## src/rtl/pdm_audio_pkg.sv

```systemverilog
// Shared encodings and constants for the PDM microphone sequencer.
package pdm_audio_pkg;

  typedef enum logic [2:0] {
    ST_IDLE     = 3'd0,
    ST_STARTING = 3'd1,
    ST_SETTLING = 3'd2,
    ST_RUNNING  = 3'd3,
    ST_STOPPING = 3'd4
  } state_e;

  // HF cycles per PDM clock period
  localparam int PDM_DIV = 4;

  // Raw-line phases at which each channel is stable (clock-low / clock-high half,
  // just before the following edge), before input synchroniser delay.
  localparam int LEFT_PH_BASE  = 1;
  localparam int RIGHT_PH_BASE = 3;

  // Phase at which a channel is seen on the synchronised data line
  function automatic logic [1:0] cap_phase(input int base, input int lat);
    cap_phase = 2'((base + lat) % PDM_DIV);
  endfunction

endpackage

```

## src/rtl/pdm_audio_ctrl_if.sv

```systemverilog
// CPU control/status and bit-pair stream of the PDM sequencer.
interface pdm_audio_ctrl_if #(
  parameter int SETTLE_W = 16
);
  logic                i_start;
  logic                i_stop;
  logic [SETTLE_W-1:0] i_settle_periods;
  logic                o_busy;
  logic                o_running;
  logic                o_bit_valid;
  logic                o_bit_left;
  logic                o_bit_right;

  modport master (
    output i_start, i_stop, i_settle_periods,
    input  o_busy, o_running, o_bit_valid, o_bit_left, o_bit_right
  );

  modport slave (
    input  i_start, i_stop, i_settle_periods,
    output o_busy, o_running, o_bit_valid, o_bit_left, o_bit_right
  );
endinterface

```

## src/rtl/pdm_audio_capture.sv

```systemverilog
// Phase-indexed left/right capture of the synchronised PDM line and pair strobe.
module pdm_audio_capture #(
  parameter int DATA_LAT = 2
) (
  input  logic       clk,
  input  logic       rst,
  input  logic [1:0] phase,
  input  logic       run,
  input  logic       pdm_data,
  output logic       bit_valid,
  output logic       bit_left,
  output logic       bit_right
);
  import pdm_audio_pkg::*;

  localparam logic [1:0] LEFT_PH  = cap_phase(LEFT_PH_BASE, DATA_LAT);
  localparam logic [1:0] RIGHT_PH = cap_phase(RIGHT_PH_BASE, DATA_LAT);

  logic left_hold_q, left_hold_d;
  logic armed_q, armed_d;
  logic valid_q, valid_d;
  logic out_l_q, out_l_d;
  logic out_r_q, out_r_d;

  // Capture registers; a pair is only emitted when its left half was taken while running
  always_ff @(posedge clk) begin
    if (rst) begin
      left_hold_q <= 1'b0;
      armed_q     <= 1'b0;
      valid_q     <= 1'b0;
      out_l_q     <= 1'b0;
      out_r_q     <= 1'b0;
    end else begin
      left_hold_q <= left_hold_d;
      armed_q     <= armed_d;
      valid_q     <= valid_d;
      out_l_q     <= out_l_d;
      out_r_q     <= out_r_d;
    end
  end

  // Next capture state from phase and run gate
  always_comb begin
    left_hold_d = left_hold_q;
    armed_d     = armed_q;
    valid_d     = 1'b0;
    out_l_d     = out_l_q;
    out_r_d     = out_r_q;
    if (!run) begin
      armed_d = 1'b0;
    end else if (phase == LEFT_PH) begin
      left_hold_d = pdm_data;
      armed_d     = 1'b1;
    end else if (phase == RIGHT_PH && armed_q) begin
      out_l_d = left_hold_q;
      out_r_d = pdm_data;
      valid_d = 1'b1;
      armed_d = 1'b0;
    end
  end

  assign bit_valid = valid_q;
  assign bit_left  = out_l_q;
  assign bit_right = out_r_q;

endmodule

```

## src/rtl/pdm_audio_ctrl.sv

```systemverilog
// PDM microphone sequencer: owns the clock-block enable, mirrors its divider
// phase, discards the settle window and hands bit pairs to the decimator.
module pdm_audio_ctrl #(
  parameter int SYNC_LAT = 2,
  parameter int DATA_LAT = 2,
  parameter int SETTLE_W = 16
) (
  input  logic             i_hf_clock,
  input  logic             i_reset,
  input  logic             i_pdm_data,
  output logic             o_clk_enable,
  pdm_audio_ctrl_if.slave  ctrl
);
  import pdm_audio_pkg::*;

  localparam logic [2:0] START_WAIT = 3'(SYNC_LAT);
  localparam logic [2:0] STOP_WAIT  = 3'(SYNC_LAT + 1);

  state_e              state_q, state_d;
  logic [2:0]          wait_q, wait_d;
  logic [SETTLE_W-1:0] settle_q, settle_d;
  logic [1:0]          phase_q, phase_d;
  logic                pending_q, pending_d;
  logic                clk_en_q, clk_en_d;

  logic start_req, stop_req, go, wait_done, wrap, run_gate;

  assign start_req = ctrl.i_start & ~ctrl.i_stop;
  assign stop_req  = ctrl.i_stop;
  assign go        = pending_q | start_req;
  assign wait_done = (wait_q <= 3'd1);
  assign wrap      = (phase_q == 2'd3);

  // State and datapath registers
  always_ff @(posedge i_hf_clock) begin
    if (i_reset) begin
      state_q   <= ST_IDLE;
      wait_q    <= 3'd0;
      settle_q  <= '0;
      phase_q   <= 2'd0;
      pending_q <= 1'b0;
      clk_en_q  <= 1'b0;
    end else begin
      state_q   <= state_d;
      wait_q    <= wait_d;
      settle_q  <= settle_d;
      phase_q   <= phase_d;
      pending_q <= pending_d;
      clk_en_q  <= clk_en_d;
    end
  end

  // Next-state logic; stop takes priority over everything except in IDLE
  always_comb begin
    state_d = state_q;
    case (state_q)
      ST_IDLE:     if (go) state_d = ST_STARTING;
      ST_STARTING: begin
        if (stop_req)       state_d = ST_STOPPING;
        else if (wait_done) state_d = (settle_q == '0) ? ST_RUNNING : ST_SETTLING;
      end
      ST_SETTLING: begin
        if (stop_req)                                  state_d = ST_STOPPING;
        else if (wrap && settle_q <= SETTLE_W'(1))     state_d = ST_RUNNING;
      end
      ST_RUNNING:  if (stop_req) state_d = ST_STOPPING;
      ST_STOPPING: if (wait_done) state_d = ST_IDLE;
      default:     state_d = ST_IDLE;
    endcase
  end

  // Counters, phase tracker, pending restart and registered clock enable
  always_comb begin
    wait_d    = wait_q;
    settle_d  = settle_q;
    phase_d   = phase_q + 2'd1;
    pending_d = pending_q;
    case (state_q)
      ST_IDLE: begin
        phase_d = 2'd0;
        if (go) begin
          wait_d    = START_WAIT;
          settle_d  = ctrl.i_settle_periods;
          pending_d = 1'b0;
        end
      end
      ST_STARTING: begin
        // divider still in reset; phase 0 is its first count after release
        phase_d = 2'd0;
        if (wait_q != 3'd0) wait_d = wait_q - 3'd1;
      end
      ST_SETTLING: begin
        if (wrap && settle_q != '0) settle_d = settle_q - SETTLE_W'(1);
      end
      ST_STOPPING: begin
        if (wait_q != 3'd0) wait_d = wait_q - 3'd1;
        if (stop_req)       pending_d = 1'b0;
        else if (start_req) pending_d = 1'b1;
      end
      default: ;
    endcase
    if (state_q != ST_STOPPING && state_d == ST_STOPPING) wait_d = STOP_WAIT;
    if (state_d == ST_IDLE) phase_d = 2'd0;
    clk_en_d = (state_d == ST_STARTING) || (state_d == ST_SETTLING) ||
               (state_d == ST_RUNNING);
  end

  // Status outputs decoded from the current state
  always_comb begin
    ctrl.o_busy    = (state_q != ST_IDLE);
    ctrl.o_running = (state_q == ST_RUNNING);
    o_clk_enable   = clk_en_q;
  end

  // A stop request closes the gate at once so no pair escapes into STOPPING
  assign run_gate = (state_q == ST_RUNNING) && !stop_req;

  pdm_audio_capture #(.DATA_LAT(DATA_LAT)) u_capture (
    .clk       (i_hf_clock),
    .rst       (i_reset),
    .phase     (phase_q),
    .run       (run_gate),
    .pdm_data  (i_pdm_data),
    .bit_valid (ctrl.o_bit_valid),
    .bit_left  (ctrl.o_bit_left),
    .bit_right (ctrl.o_bit_right)
  );

endmodule

```

## src/flat_wrapper.sv

```systemverilog
// flat-port wrapper written by rule: the top's interface ports become plain ports
module pdm_audio_ctrl_flat import pdm_audio_pkg::*;
#(
  parameter int SYNC_LAT = 2,
  parameter int DATA_LAT = 2,
  parameter int SETTLE_W = 16
)
  (i_hf_clock, i_reset, i_pdm_data, o_clk_enable, ctrl_i_start, ctrl_i_stop, ctrl_i_settle_periods, ctrl_o_busy, ctrl_o_running, ctrl_o_bit_valid, ctrl_o_bit_left, ctrl_o_bit_right);
  pdm_audio_ctrl_if #(.SETTLE_W(SETTLE_W)) ctrl_i ();
  input  logic i_hf_clock;
  input  logic i_reset;
  input  logic i_pdm_data;
  output logic o_clk_enable;
  input wire logic [$bits(ctrl_i.i_start)-1:0] ctrl_i_start;
  input wire logic [$bits(ctrl_i.i_stop)-1:0] ctrl_i_stop;
  input wire logic [$bits(ctrl_i.i_settle_periods)-1:0] ctrl_i_settle_periods;
  output wire logic [$bits(ctrl_i.o_busy)-1:0] ctrl_o_busy;
  output wire logic [$bits(ctrl_i.o_running)-1:0] ctrl_o_running;
  output wire logic [$bits(ctrl_i.o_bit_valid)-1:0] ctrl_o_bit_valid;
  output wire logic [$bits(ctrl_i.o_bit_left)-1:0] ctrl_o_bit_left;
  output wire logic [$bits(ctrl_i.o_bit_right)-1:0] ctrl_o_bit_right;
  assign ctrl_i.i_start = ctrl_i_start;
  assign ctrl_i.i_stop = ctrl_i_stop;
  assign ctrl_i.i_settle_periods = ctrl_i_settle_periods;
  assign ctrl_o_busy = ctrl_i.o_busy;
  assign ctrl_o_running = ctrl_i.o_running;
  assign ctrl_o_bit_valid = ctrl_i.o_bit_valid;
  assign ctrl_o_bit_left = ctrl_i.o_bit_left;
  assign ctrl_o_bit_right = ctrl_i.o_bit_right;
  pdm_audio_ctrl #(.SYNC_LAT(SYNC_LAT), .DATA_LAT(DATA_LAT), .SETTLE_W(SETTLE_W)) u_core (.i_hf_clock(i_hf_clock), .i_reset(i_reset), .i_pdm_data(i_pdm_data), .o_clk_enable(o_clk_enable), .ctrl(ctrl_i));
endmodule
```

## config.mk

```make
export PLATFORM = ihp-sg13g2
export DESIGN_NAME = pdm_audio_ctrl_flat
export DESIGN_NICKNAME = d
export VERILOG_FILES = /design/src/rtl/pdm_audio_pkg.sv /design/src/rtl/pdm_audio_ctrl_if.sv /design/src/rtl/pdm_audio_capture.sv /design/src/rtl/pdm_audio_ctrl.sv /design/src/flat_wrapper.sv
export SDC_FILE = /design/constraint.sdc
export NUM_CORES = 1
export LEC_CHECK = 0
export ABC_CLOCK_PERIOD_IN_PS = 2800
export BUFFER_PORTS_ARGS = -buffer_cell sg13g2_buf_2
export CELL_PAD_IN_SITES_DETAIL_PLACEMENT = 0
export CELL_PAD_IN_SITES_GLOBAL_PLACEMENT = 1
export CORE_MARGIN = 35
export CORE_UTILIZATION = 49
export CTS_CLUSTER_SIZE = 8
export DETAILED_ROUTE_END_ITERATION = 16
export GPL_TIMING_DRIVEN = 1
export PLACE_DENSITY_LB_ADDON = 0.1
export SLEW_MARGIN = 20
export SYNTH_ARGS = -nofsm -noshare
export SYNTH_HDL_FRONTEND = slang
export SYNTH_SLANG_ARGS = --single-unit
```

## constraint.sdc

```tcl
create_clock -name i_hf_clock -period 2.8 [get_ports i_hf_clock]
set_input_delay 0.14 -clock i_hf_clock [delete_from_list [all_inputs] [get_ports i_hf_clock]]
set_output_delay 0.14 -clock i_hf_clock [all_outputs]
set_load 0.05 [all_outputs]
```

==> insert_results.sql <==
INSERT INTO impl_metrics (metric_group, metric, value, unit) VALUES
('run_status', 'run_status', 'finished clean', ''),
('cells_and_area', 'fin_area', '3980', 'µm²'),
('clock_network', 'post-cts-setup-buffer-count', '0', ''),
('sta', 'worst_slew_pin_tran', '355', 'ps'),
('placed_design', 'cell_count_after_placement', '286', ''),
('clock_network', 'clk-insertion-delay-late', '230', 'ps'),
('power', 'vdd_ir_drop_max', '0.00201', 'V'),
('sta', 'fin_skew', '4.57', 'ps'),
('setup_path', 'path_class', 'reg2reg', ''),
('drt', 'postRouteWirelength', '6810', 'µm'),
('power', 'power_switching_share', '19.7', '%'),
('sta', 'post_route_worst_hold_slack', '75.9', 'ps'),
('placed_design', 'place.gp.congestion', '0.480', ''),
('cells_and_area', 'antenna_cells', '0', ''),
('clock_network', 'cts_inserted_buffers', '9', ''),
('power', 'clkPwrFrac', '22.7', '%'),
('cells_and_area', 'finalNetCount', '318', ''),
('cells_and_area', 'drive_gt1_share', '13.5', '%'),
('drt', 'routed-via-count', '1748', ''),
('global_routing', 'antenna_found_initial', '0', ''),
('logic_synthesis', 'synth-seq-cells', '31', ''),
('placed_design', 'port_buffers', '26', ''),
('setup_path', 'crit_required', '2900', 'ps'),
('floorplanning', 'die_width', '155', 'µm'),
('floorplanning', 'io-pin-count', '27', ''),
('floorplanning', 'core_area', '6670', 'µm²'),
('global_routing', 'global_route.overflow_total', '0', ''),
('floorplanning', 'fp.dieArea', '23900', 'µm²'),
('global_routing', 'wire_length_of_the_first_global_routing_pass', '10900', 'µm'),
('logic_synthesis', 'synth_seq_area_share', '43.4', '%'),
('placed_design', 'place_area', '3850', 'µm²'),
('logic_synthesis', 'synthMostInstantiatedCell', 'sg13g2_dfrbpq_1', ''),
('sta', 'post-route-period-util', '56.5', '%'),
('logic_synthesis', 'synth_ff_type', 'sg13g2_dfrbpq_1', ''),
('power', 'power.sequential.fraction', '64.7', '%'),
('clock_network', 'clkSlewWorstSetupHoldPaths', '40', 'ps'),
('drt', 'firstDrtPassIters', '4', ''),
('floorplanning', 'placement_rows', '21', ''),
('logic_synthesis', 'synth-warning-count', '1', ''),
('setup_path', 'cp-start-kind', 'flop', ''),
('job', 'drv_cap', '0', ''),
('floorplanning', 'tapCellCount', '0', ''),
('sta', 'rsz0062_at_grt', 'false', ''),
('drt', 'postRouteAntennaNets', '0', ''),
('sta', 'setup_violations', '0', ''),
('global_routing', 'first_global_vias', '1820', ''),
('power', 'static-leakage-power', '180', 'nW'),
('clock_network', 'tritoncts_clock_tree', 'done', ''),
('global_routing', 'grt_use_total', '4.03', '%'),
('power', 'internal_power', '0.790', 'mW'),
('logic_synthesis', 'synth.top_cells.by_area', 'sg13g2_dfrbpq_1 (43%), sg13g2_a21oi_1 (7.3%), sg13g2_o21ai_1 (5.2%)', ''),
('cells_and_area', 'syn2layout_area_growth', '13.8', '%'),
('clock_network', 'post_cts_hold_fix_bufs', '0', ''),
('cells_and_area', 'post-route-util', '59.8', '%'),
('drt', 'wl_metal4', '266', 'µm'),
('cells_and_area', 'final-instance-count-excl-fill', '296', ''),
('logic_synthesis', 'post_synth_inst_count', '231', ''),
('setup_path', 'worstPathMaxFanout', '8', ''),
('logic_synthesis', 'synth.top_cells.by_count', 'sg13g2_dfrbpq_1 (31), sg13g2_a21oi_1 (28), sg13g2_nor2_1 (24)', ''),
('floorplanning', 'initial_standard_cell_utilization_of_the_core', '52.5', '%'),
('sta', 'worst_slew_margin_rel', '85.8', '%'),
('power', 'pwr-share-comb', '12.6', '%'),
('logic_synthesis', 'synth_area_per_cell', '15.2', 'µm²'),
('drt', 'dr_wl_metal3', '2990', 'µm'),
('power', 'p_sw', '0.193', 'mW'),
('drt', 'number_of_drc_markers_after_the_initial_detailed_route_iteration', '165', ''),
('sta', 'finalHoldViolCount', '0', ''),
('clock_network', 'postCtsResizedCells', '0', ''),
('logic_synthesis', 'synth_cell_type_count', '30', ''),
('sta', 'final.min_clock_period', '1580', 'ps'),
('logic_synthesis', 'synth_top_area_share', '43.4', '%');
==> cells in the final DEF, fill, tap and decap left out, types with 6 or more instances in the layout <==
cell and n:
sg13g2_nor3_1 10, sg13g2_nand2b_1 7, sg13g2_buf_2 26, sg13g2_a21oi_1 28, sg13g2_nand2_1 17, sg13g2_tiehi 31
sg13g2_o21ai_1 20, sg13g2_inv_1 13, sg13g2_a21o_1 6, sg13g2_buf_1 14, sg13g2_nor2_1 24, sg13g2_mux2_1 7
sg13g2_nor4_1 9, sg13g2_buf_4 9, sg13g2_dfrbpq_1 31, sg13g2_or2_1 7
==> critical path, stage by stage, from the launching register on <==
cell	delay, ps
sg13g2_dfrbpq_1	200
sg13g2_or4_1	300
sg13g2_or4_1	280
sg13g2_a21oi_2	110
sg13g2_buf_1	170
sg13g2_buf_1	200
sg13g2_or3_1	140
sg13g2_a21oi_1	60
==> path summary, 6_finish.rpt <==
| path | startpoint | end | slack, ps | cells past startpoint |
|---|---|---|---|---|
| min | i_reset | u_core.phase_q[1] | 80 | 2 |
| max reg2reg | u_core.settle_q[1] | u_core.settle_q[7] | 1220 | 7 |
| min reg2reg | u_core.u_capture.left_hold_q | u_core.u_capture.bit_left | 300 | 2 |
| max | u_core.settle_q[1] | u_core.settle_q[7] | 1220 | 7 |
==> metal layers <==
metal | up-vias | global-route usage, %
Metal5 | - | 0
Metal1 | 936 | -
Metal3 | 40 | 6.45
Metal4 | 0 | 0
Metal2 | 772 | 10.0
==> stage by stage <==
step	setup WS, ps	power [mW]
2_1_floorplan	1590	0.743
4_1_cts	1220	0.989
3_5_place_dp	1240	0.766
3_3_place_gp	1290	0.765
5_1_grt	1120	1.02
6_report	1220	0.984
==> power by group through the flow <==
stage                     clock [mW]  combinational [mW]  sequential (mW)
after floorplan                    0               0.102            0.640
after global placement             0               0.123            0.642
after CTS                      0.230               0.123            0.636
final                          0.223               0.124            0.636
after detailed placement           0               0.123            0.643
after global routing           0.247               0.138            0.638
==> state kept, by name, summed over array words and instances (netlist names) <==
name                          count
u_core.o_clk_enable               1
u_core.pending_q                  1
u_core.phase_q                    2
u_core.settle_q                  16
u_core.state_q                    3
u_core.u_capture.armed_q          1
u_core.u_capture.bit_left         1
u_core.u_capture.bit_right        1
u_core.u_capture.bit_valid        1
u_core.u_capture.left_hold_q      1
u_core.wait_q                     3
==> layout make-up <==
class                   instances  area [µm²]
fillers                       374        2680
multi-input cells             172        1700
flip-flops and latches         31        1520
repair buffers                 40         337
tie cells                      31         225
clock buffers                   9         131
inverters                      12        65.3
clock inverters                 1        5.44
==> kinds of logic (layout without fill, tap and decap cells) <==
kind of cell / after synthesis / after routing / synth area share (%)
compound gates: 66 / 66 / 19.1
xor+xnor: 2 / 2 / 0.829
buf+inv: 27 / 62 / 7.78
flops: 31 / 31 / 43.4
mux: 7 / 7 / 3.63
other cells: 1 / 31 / 0.207
simple gates: 97 / 97 / 25.1
(Power assumes the default switching activity.)
